### src/rtl/serial_adder.sv
// Bit-serial WIDTH-bit adder built around a single full_adder cell.
// Operands are consumed LSB-first from two shift registers; the carry loop
// is closed through a flip-flop. Result appears WIDTH cycles after accept.
// Optional subtract mode is enabled by defining SERIAL_ADDER_SUB_EN, which
// adds the i_sub port (B inverted, carry forced to 1 at accept).

module full_adder (
  input  logic i_a,
  input  logic i_b,
  input  logic i_cin,
  output logic o_sum,
  output logic o_cout
);

  assign o_sum  = i_a ^ i_b ^ i_cin;
  assign o_cout = (i_a & i_b) | (i_cin & (i_a ^ i_b));

endmodule

module serial_adder #(
  parameter int unsigned WIDTH = 8
) (
  input  logic             i_clk,
  input  logic             i_rst,
  input  logic             i_start,
  input  logic [WIDTH-1:0] i_a,
  input  logic [WIDTH-1:0] i_b,
  input  logic             i_cin,
`ifdef SERIAL_ADDER_SUB_EN
  input  logic             i_sub,
`endif
  output logic             o_busy,
  output logic             o_done,
  output logic [WIDTH-1:0] o_sum,
  output logic             o_cout
);

  localparam int unsigned CntW = $clog2(WIDTH);
  localparam logic [CntW-1:0] LastCnt = CntW'(WIDTH - 1);

  typedef enum logic [1:0] {StIdle, StShift, StDone} state_t;

  state_t           r_state;
  logic [WIDTH-1:0] r_a;
  logic [WIDTH-1:0] r_b;
  logic [WIDTH-1:0] r_psum;
  logic [WIDTH-1:0] r_sum;
  logic [CntW-1:0]  r_cnt;
  logic             r_carry;
  logic             r_cout;
  logic             r_busy;
  logic             r_done;

  logic             w_fa_sum;
  logic             w_fa_cout;
  logic [WIDTH-1:0] w_load_b;
  logic             w_load_c;

`ifdef SERIAL_ADDER_SUB_EN
  // Subtract as a + ~b + 1; cin is ignored in this mode.
  assign w_load_b = i_sub ? ~i_b : i_b;
  assign w_load_c = i_sub | i_cin;
`else
  assign w_load_b = i_b;
  assign w_load_c = i_cin;
`endif

  full_adder u_fa (
    .i_a    (r_a[0]),
    .i_b    (r_b[0]),
    .i_cin  (r_carry),
    .o_sum  (w_fa_sum),
    .o_cout (w_fa_cout)
  );

  // Control FSM and datapath: accept, shift one bit per cycle, publish result.
  always_ff @(posedge i_clk or posedge i_rst) begin
    if (i_rst) begin
      r_state <= StIdle;
      r_a     <= '0;
      r_b     <= '0;
      r_psum  <= '0;
      r_sum   <= '0;
      r_cnt   <= '0;
      r_carry <= 1'b0;
      r_cout  <= 1'b0;
      r_busy  <= 1'b0;
      r_done  <= 1'b0;
    end else begin
      r_done <= 1'b0;
      unique case (r_state)
        StIdle, StDone: begin
          if (i_start) begin
            r_a     <= i_a;
            r_b     <= w_load_b;
            r_carry <= w_load_c;
            r_cnt   <= '0;
            r_busy  <= 1'b1;
            r_state <= StShift;
          end else begin
            r_state <= StIdle;
          end
        end
        StShift: begin
          r_carry <= w_fa_cout;
          r_a     <= r_a >> 1;
          r_b     <= r_b >> 1;
          r_psum  <= {w_fa_sum, r_psum[WIDTH-1:1]};
          if (r_cnt == LastCnt) begin
            // Counter holds at the last index so it never wraps.
            r_sum   <= {w_fa_sum, r_psum[WIDTH-1:1]};
            r_cout  <= w_fa_cout;
            r_done  <= 1'b1;
            r_busy  <= 1'b0;
            r_state <= StDone;
          end else begin
            r_cnt <= r_cnt + 1'b1;
          end
        end
        default: r_state <= StIdle;
      endcase
    end
  end

  assign o_busy = r_busy;
  assign o_done = r_done;
  assign o_sum  = r_sum;
  assign o_cout = r_cout;

endmodule

### config.mk
export PLATFORM = asap7
export DESIGN_NAME = serial_adder
export DESIGN_NICKNAME = d
export VERILOG_FILES = /design/src/rtl/serial_adder.sv
export SDC_FILE = /design/constraint.sdc
export NUM_CORES = 1
export LEC_CHECK = 0
export BUFFER_PORTS_ARGS = -buffer_cell BUFx2_ASAP7_75t_R
export CORE_UTILIZATION = 25
export CORNER = TC
export CTS_BUF_LIST = BUFx4_ASAP7_75t_R BUFx8_ASAP7_75t_R BUFx16f_ASAP7_75t_R
export DETAILED_ROUTE_END_ITERATION = 8
export PLACE_DENSITY_LB_ADDON = 0.25
export REMOVE_ABC_BUFFERS = 1
export SETUP_SLACK_MARGIN = 2.0
export SLEW_MARGIN = 20
export SYNTH_ARGS = -nofsm -noshare
export SYNTH_HDL_FRONTEND = slang
export SYNTH_SLANG_ARGS = --single-unit
### constraint.sdc
# times in ps, capacitances in fF
create_clock -name i_clk -period 340 [get_ports i_clk]
set_input_delay 102 -clock i_clk [delete_from_list [all_inputs] [get_ports i_clk]]
set_output_delay 102 -clock i_clk [all_outputs]
set_load 2 [all_outputs]
==> results.yml, run 1 <==
clock_network:
  cts_setup_buffers: 0
  clkSinkCount: 40
  post_cts_resized: 0
  clockBufferDepth: 2
  clock_latency_ps: 56
  clk_pin_slew_ps: 24
  cts_buffers: 5
  cts_tree: "built"
  ctsHtreeMaxLevel: 2
  ctsHoldBuffers: 0
  root_buffer: "BUFx4"
floorplan:
  rows: 38
  ios: 31
  initial_utilization: 0.2562
  placeableCoreArea_sq_um: 106.9
  dieWidth_microns: 12.47
  die_h_microns: 12.47
  fp.dieArea_sq_um: 155.5
synth:
  synthTopCellsByArea: "DFFASRHQNx1, AO221x1, AND3x1, AOI21x1, INVx1"
  syn_avg_cell_area_sq_um: 0.1602
  yosysTopAreaCell: "DFFASRHQNx1"
  yosys.area.top_type_share: 0.5535
  synth-seq-cells: 40
  yosysMostFrequentCell: "DFFASRHQNx1"
  synth_warnings: 1
  netlist_instances: 171
  syn_area_sq_um: 27.40
  seq_area_frac_synth: 0.5535
  synthTopCellsByCount: "DFFASRHQNx1, INVx1, AND3x1"
  async_reset_ff_frac: 1.000
  synthDistinctLibCells: 27
  ys.flop_type: "DFFASRHQNx1"
drt:
  num_vias: 1796
  wire_per_inst_microns: 1.503
  m3_length_microns: 223
  routed_wl_microns: 478
  m4_length_microns: 23
  ant_nets: 0
  first_pass_iters: 3
  drt_iter0_markers: 36
  vias_per_cell: 5.648
  drc: 0
  drt-m2-wl_microns: 209
critical_path:
  path_cells: "INVx1 -> BUFx2"
  r2r-start: "r_cnt[1]$_DFFE_PP0P_"
  worstPathRequired_ps: 238
  cp.depth: 2
  crit_family: "flip-flops"
  end_kind: "output pin"
  crit_slowest_cell: "DFFASRHQNx1"
  r2r_slack_ps: 77
  cp_slowest_stage_delay_ps: 69
  reg2reg_depth: 4
  path_max_fanout: 2
  worstSetupPathType: "flop to output pin"
  start_kind: "flop"
  arrival_ps: 161
  crit_buf_inv: 2
  r2r_end: "o_cout$_DFFE_PP0P_"
sta:
  clock.fmax_mhz: 3805
  period_share: 0.7730
  hold_viol: 0
  rsz0062_at_grt: "false"
  fin_crit_ps: 262.8
  timing.hold.ws_ps: 57.02
  slew_violations: 0
  finalSetupViolCount: 0
  max_slew_margin: 0.5658
  fin_tns_setup_ps: 0
  tightest_slew_ps: 138.9
  skew_ps: 3.739
worst_hold_path:
  min_to: "o_sum[0]$_DFFE_PP0P_"
  hold_path.startpoint: "o_sum[0]$_DFFE_PP0P_"
  holdPathStages: 1
  hold_path_class: "flop to flop"
power:
  clkPwrFrac: 0.128
  p_seq_frac: 0.436
  p_sw_uw: 238.0
  power.density_mw_per_mm2: 18410
  leakage_nw: 19.13
  p_sw_frac: 0.3842
  p_int_uw: 381.5
  pwr-share-comb: 0.436
  ir_drop_mv: 4.776
  power.total_uw: 619.5
global_routing:
  grt_pass1_vias: 1805
  overflow: 0
  grtUsageTotal: 0.04157
  grt_max_degree: 41
  grt_pass1_wl_microns: 822
layout:
  postLayoutCellArea_sq_um: 33.65
  drive_gt1_frac: 0.2273
  fin_util: 0.3147
  fin_nets: 262
  diodes: 0
  area_delta_synth_final_pct: 22.83
job:
  maxCapViolations: 0
placement:
  dp_hpwl_microns: 330.3
  dpl_cell_area_sq_um: 32.91
  io_buffers: 30
  gp_congestion: 0.5154
outcome:
  outcome: "finished clean"
power groups by stage:
stage          combinational [mW]  clock [mW]  sequential [mW]
2_1_floorplan               0.204           0            0.284
3_3_place_gp                0.270           0            0.274
3_5_place_dp                0.273           0            0.275
4_1_cts                     0.273      0.0820            0.271
5_1_grt                     0.288      0.0853            0.275
6_report                    0.270      0.0795            0.270
layer usage:
metal | share of wire | vias up | global-route usage
M1 | - | 687 | -
M2 | 0.44 | 1031 | 0.09654
M3 | 0.47 | 56 | 0.07780
M4 | 0.048 | 22 | 0.01335
M5 | 0.046 | 0 | 0.01733
M6 | 0 | 0 | 0
M7 | 0 | - | 0
flip-flops by register name, indices dropped and copies added (netlist names), 2 cells and up:
name and cells:
r_cnt 3, r_psum 7, r_state 2, r_b 8
r_a 8, o_sum 8
layout by cell type, fill, tap and decap left out, drive strengths merged, types with 2 or more instances in the layout:
| master | instances |
|---|---|
| OR3 | 3 |
| OR4 | 2 |
| OA21 | 2 |
| AOI21 | 16 |
| INV | 39 |
| AND4 | 8 |
| AO32 | 3 |
| DFFASRHQN | 40 |
| AND3 | 22 |
| BUF | 41 |
| NAND2 | 2 |
| AO221 | 15 |
| TIEHI | 40 |
worst reg2reg max path: cells and delay by family (launching register included):
| family | cells | stage delay, ps |
|---|---|---|
| buffers and inverters | 1 | 20 |
| AOI/OAI and AO/OA | 1 | 24 |
| DFF | 1 | 82 |
| and+or+nand+nor | 2 | 119 |
worst max path at each step:
stage,start,endpoint,slack (ps)
after floorplan,r_state[0]$_DFFE_PP0P_,r_a[0]$_DFFE_PP0P_,64
after global placement,r_cnt[0]$_DFFE_PP0P_,o_cout$_DFFE_PP0P_,84
after detailed placement,r_cnt[0]$_DFFE_PP0P_,o_cout$_DFFE_PP0P_,80
after CTS,r_cnt[0]$_DFFE_PP0P_,o_cout$_DFFE_PP0P_,76
after global routing,o_sum[0]$_DFFE_PP0P_,o_sum[0],70
final,o_sum[5]$_DFFE_PP0P_,o_sum[5],77
layout make-up:
type | instances | area [sq um]
Fill cell | 541 | 73.28
Sequential cell | 40 | 15.16
Multi-Input combinational cell | 82 | 9.360
Timing Repair Buffer | 35 | 2.624
Tap cell | 76 | 2.216
Inverter | 37 | 1.793
Tie cell | 40 | 1.750
Clock buffer | 6 | 0.6124
Clock inverter | 2 | 0.1312
cell families after synthesis:
kind of cell / synth area share
AO/OA/AOI/OAI: 0.1905
XOR/XNOR: 0.005854
adder cells (fa/ha/maj): 0.007451
buffers and inverters: 0.1032
flip-flops: 0.5535
other: 0.001597
AND/OR/NAND/NOR: 0.1378
through the flow:
stage / std cells / setup slack, ps
floorplan: 199 / 64.31
global placement: 310 / 84.05
detailed placement: 310 / 80.42
CTS: 318 / 76.21
global route: 318 / 70.08
finish: 318 / 77.18
No activity file was read; power rests on OpenSTA's default activity.
==> inputs of run 2 (changes only) <==
Settings changed: ABC_AREA from default to 1.
Clock period 340 ps to 220 ps, I/O delays scaled along.
==> run 2 against run 1 <==
- the run now ends with setup timing unresolved
- flip-flop and latch count unchanged
- worst setup slack worse by 81 ps
- clock-buffer cell count unchanged
- power up 77%
- critical endpoint is now o_busy
- highest routed layer unchanged
==> results.yml, run 2 <==
outcome:
  outcome: "finished, violations left"
  violations: "setup timing"
synth:
  synthTopCellsByArea: "DFFASRHQNx1, OAI21x1, AOI22x1, INVx1, NAND2x1"
  yosys.area.top_type_share: 0.5411
  synth_warnings: 1
  netlist_instances: 176
  synthDistinctLibCells: 23
  ys.flop_type: "DFFASRHQNx1"
  async_reset_ff_frac: 1.000
  seq_area_frac_synth: 0.5411
  synthTopCellsByCount: "DFFASRHQNx1, INVx1, OAI21x1"
  synth-seq-cells: 40
  syn_avg_cell_area_sq_um: 0.1592
  yosysTopAreaCell: "DFFASRHQNx1"
  syn_area_sq_um: 28.02
floorplan:
  die_h_microns: 12.59
  rows: 38
  dieWidth_microns: 12.59
  placeableCoreArea_sq_um: 108.0
  initial_utilization: 0.2594
  fp.dieArea_sq_um: 158.4
  ios: 31
job:
  maxCapViolations: 0
global_routing:
  grt_max_degree: 41
  grt_pass1_wl_microns: 781
  grtUsageTotal: 0.03880
  grt_pass1_vias: 1750
  overflow: 0
clock_network:
  clockBufferDepth: 2
  clkSinkCount: 40
  ctsHtreeMaxLevel: 2
  cts_buffers: 5
  ctsHoldBuffers: 0
  clk_pin_slew_ps: 24
  cts_tree: "built"
  root_buffer: "BUFx4"
  clock_latency_ps: 57
critical_path:
  reg2reg_depth: 5
  end_kind: "output pin"
  r2r_slack_ps: 7
  start_kind: "flop"
  worstPathRequired_ps: 154
  arrival_ps: 158
  worstSetupPathType: "flop to output pin"
  r2r_end: "r_a[0]$_DFFE_PP0P_"
  path_max_fanout: 2
  r2r-start: "r_state[1]$_DFFE_PP0P_"
sta:
  tightest_slew_ps: 67.30
  rsz0062_at_grt: "true"
  slew_violations: 0
  clock.fmax_mhz: 4469
  finalSetupViolCount: 1
  fin_crit_ps: 223.8
  skew_ps: 3.430
  fin_tns_setup_ps: -3.770
  max_slew_margin: 0.7897
  period_share: 1.017
  timing.hold.ws_ps: 25.94
  hold_viol: 0
  setup_slack_ps: -3.770
drt:
  ant_nets: 0
  drc: 0
  wire_per_inst_microns: 1.377
  num_vias: 1749
  first_pass_iters: 3
  drt_iter0_markers: 38
  vias_per_cell: 5.070
  routed_wl_microns: 475
layout:
  regArea_sq_um: 15.16
  nFillCells: 538
  area_delta_synth_final_pct: 29.55
  multi_input_area_sq_um: 9.973
  diodes: 0
  drive_gt1_frac: 0.2751
  fin_nets: 289
  final_cell_mix: "INVx1, DFFASRHQNx1, TIEHIx1"
placement:
  gp_congestion: 0.4937
  dp_hpwl_microns: 338.8
  pre_cts_ws_ps: 5.368
  io_buffers: 30
worst_hold_path:
  holdPathStages: 3
  hold_path_class: "primary input to flop"
  min_to: "r_a[1]$_DFFE_PP0P_"
  hold_path.startpoint: "i_a[1]"
power:
  power.density_mw_per_mm2: 30170
  p_sw_uw: 451.3
  ir_drop_mv: 6.789
  p_seq_frac: 0.377
  power.total_mw: 1.095
  pwr-share-comb: 0.510
  p_int_uw: 643.9
  leakage_nw: 22.66
  clkPwrFrac: 0.113
  p_sw_frac: 0.4121
==> run 2: power groups by stage <==
| stage | combinational (mW) | clock, mW | sequential [mW] |
|---|---|---|---|
| final | 0.559 | 0.124 | 0.413 |
| after global routing | 0.593 | 0.134 | 0.419 |
| after CTS | 0.545 | 0.128 | 0.413 |
| after detailed placement | 0.499 | 0 | 0.424 |
| after global placement | 0.495 | 0 | 0.425 |
| after floorplan | 0.382 | 0 | 0.425 |
==> run 2: cell type report <==
cell class / count / share of cell area
Tie cell: 40 / 0.04819
Sequential cell: 40 / 0.4177
Timing Repair Buffer: 52 / 0.1233
Multi-Input combinational cell: 86 / 0.2747
Clock buffer: 6 / 0.01687
Inverter: 43 / 0.05462
Clock inverter: 2 / 0.003614
Tap cell: 76 / 0.06104
==> run 2: cells by family (layout without fill, tap and decap cells) <==
logic type,Yosys count,after routing,share of synthesized area
other,1,40,0.001561
and+or+nand+nor,31,31,0.1186
DFF,40,40,0.5411
buffers and inverters,49,103,0.1015
AOI/OAI and AO/OA,53,53,0.2242
xor gates and xnor gates,1,1,0.005723
adders and majority gates,1,1,0.007284
==> run 2: critical path: stages (launching register included) <==
cell         delay, ps
DFFASRHQNx1         60
INVx1               18
BUFx3               22
==> run 2: timing repair <==
item	CTS	global route
pin swaps	0	1
resized for setup	10	2
endpoints found under the setup margin	10	27
setup buffers	9	4
==> run 2: metrics by stage <==
step,std cells,util,area [sq um]
after floorplan,209,-,28.87
after global placement,324,0.3163,34.18
after detailed placement,324,0.3163,34.18
after CTS,341,0.3318,35.85
after global routing,345,0.3360,36.30
final,345,0.3360,36.30
==> run 2: worst max path at each step <==
stage                                       from                  to  slack [ps]
after floorplan           r_state[0]$_DFFE_PP0P_  o_cout$_DFFE_PP0P_         -22
after global placement    r_state[1]$_DFFE_PP0P_  r_a[3]$_DFFE_PP0P_           6
after detailed placement  r_state[0]$_DFFE_PP0P_  r_a[5]$_DFFE_PP0P_           5
after CTS                     o_busy$_DFFE_PP0P_              o_busy          -6
after global routing          o_busy$_DFFE_PP0P_              o_busy          -9
final                         o_busy$_DFFE_PP0P_              o_busy          -4
==> run 2: routing by layer <==
layer,global-route usage,wire length (microns),share of wire,vias to the layer above
M5,0.02494,32,0.067,0
M4,0.01307,25,0.053,28
M2,0.07629,175,0.37,972
M1,-,-,-,689
M3,0.07686,241,0.51,60
M7,0,0,0,-
M6,0,0,0,0
==> inputs of run 3 (changes only) <==
Settings changed: SKIP_CTS_REPAIR_TIMING from default to 1.
==> run 3 against run 2 <==
- the run still ends with setup timing unresolved
- clock power about the same
- via count down 1.5%
- sequential power about the same
- non-clock buffer count down 5
- register-to-register slack about the same
- global-route usage about the same
- critical path type unchanged
==> results.yml, run 3 (synthesis results as in run 2) <==
placement:
  dpl_cell_area_sq_um: 34.18
  dp_hpwl_microns: 338.8
  gp_congestion: 0.4937
  pre_cts_ws_ps: 5.368
  io_buffers: 30
layout:
  final_cell_mix: "DFFASRHQNx1, TIEHIx1, INVx1"
  fin_nets: 284
  nFillCells: 543
  area_delta_synth_final_pct: 28.25
  postLayoutCellArea_sq_um: 35.94
  diodes: 0
  drive_gt1_frac: 0.2652
  fin_util: 0.3327
power:
  p_seq_frac: 0.382
  ir_drop_mv: 6.763
  p_sw_frac: 0.4146
  power.density_mw_per_mm2: 30100
  p_int_uw: 633.4
  p_sw_uw: 448.5
  clkPwrFrac: 0.114
  leakage_nw: 22.15
  pwr-share-comb: 0.504
floorplan:
  initial_utilization: 0.2594
  dieWidth_microns: 12.59
  die_h_microns: 12.59
  placeableCoreArea_sq_um: 108.0
  ios: 31
  fp.dieArea_sq_um: 158.4
  rows: 38
sta:
  finalSetupViolCount: 2
  skew_ps: 3.350
  timing.hold.ws_ps: 26.12
  hold_viol: 0
  slew_violations: 0
  clock.fmax_mhz: 4485
  tightest_slew_ps: 68.70
  fin_crit_ps: 223.0
  fin_tns_setup_ps: -4.975
  max_slew_margin: 0.7853
  rsz0062_at_grt: "true"
  period_share: 1.013
  setup_slack_ps: -2.967
clock_network:
  clk_pin_slew_ps: 24
  root_buffer: "BUFx4"
  clkSinkCount: 40
  clock_latency_ps: 57
  ctsHtreeMaxLevel: 2
  clockBufferDepth: 2
  cts_buffers: 5
  cts_tree: "built"
drt:
  drt-m2-wl_microns: 176
  num_vias: 1722
  first_pass_iters: 3
  routed_wl_microns: 471
  m4_length_microns: 24
  drt_iter0_markers: 36
  drc: 0
  wire_per_inst_microns: 1.385
  vias_per_cell: 5.065
  m3_length_microns: 237
  ant_nets: 0
critical_path:
  r2r_end: "r_a[0]$_DFFE_PP0P_"
  arrival_ps: 157
  worstSetupPathType: "flop to output pin"
  reg2reg_depth: 5
  path_max_fanout: 2
  r2r_slack_ps: 7
  startpoint: "o_busy$_DFFE_PP0P_"
  endpoint: "o_busy"
  worstPathRequired_ps: 154
  r2r-start: "r_state[1]$_DFFE_PP0P_"
  start_kind: "flop"
  end_kind: "output pin"
outcome:
  violations: "setup timing"
  outcome: "finished, violations left"
global_routing:
  overflow: 0
  grt_pass1_vias: 1714
  grtUsageTotal: 0.03849
  grt_pass1_wl_microns: 772
  grt_max_degree: 41
job:
  maxCapViolations: 0
worst_hold_path:
  hold_path_class: "primary input to flop"
[run 3: changes by cell type in the layout (fill, tap and decap cells not counted), sizes merged]
cell,change
BUF,-5
[run 3: through the flow]
stage	power (mW)	instances
3_5_place_dp	0.9232	324
2_1_floorplan	0.8067	209
6_report	1.082	340
4_1_cts	1.045	332
5_1_grt	1.133	340
3_3_place_gp	0.9194	324
[run 3: area by class of cell]
class	instances	area, sq um	area share
Tie cell	40	1.750	0.04868
Clock inverter	2	0.1312	0.003651
Clock buffer	6	0.6124	0.01704
Inverter	43	1.997	0.05558
Timing Repair Buffer	47	4.097	0.1140
Tap cell	76	2.216	0.06166
Multi-Input combinational cell	86	9.973	0.2775
Sequential cell	40	15.16	0.4219
[run 3: metal layers]
metal	track usage	part of all wire	vias to the layer above
M3	0.07535	0.50	60
M4	0.01282	0.051	28
M1	-	-	679
M5	0.02494	0.068	0
M7	0	0	-
M6	0	0	0
M2	0.07677	0.37	955
[run 3: worst max-delay path, stage by stage, from the launching register on]
cell and delay (ps):
DFFASRHQNx1 60, INVx1 18, BUFx3 22
[run 3: power groups by stage]
stage	logic [mW]	registers, mW	clock network (mW)
6_report	0.545	0.414	0.124
5_1_grt	0.579	0.420	0.134
4_1_cts	0.499	0.418	0.128
3_5_place_dp	0.499	0.424	0
3_3_place_gp	0.495	0.425	0
2_1_floorplan	0.382	0.425	0
[run 3: how the worst min path moves through the flow]
stage          cells past startpoint             startpoint              endpoint  slack, ps
3_5_place_dp                       1    r_carry$_DFFE_PP0P_   r_carry$_DFFE_PP0P_         57
3_3_place_gp                       1     r_b[2]$_DFFE_PP0P_    r_b[2]$_DFFE_PP0P_         57
5_1_grt                            3                 i_a[4]    r_a[4]$_DFFE_PP0P_         24
6_report                           3                 i_a[1]    r_a[1]$_DFFE_PP0P_         26
2_1_floorplan                      1  r_psum[1]$_DFFE_PP0P_  o_sum[0]$_DFFE_PP0P_         55
4_1_cts                            3                 i_a[4]    r_a[4]$_DFFE_PP0P_         24
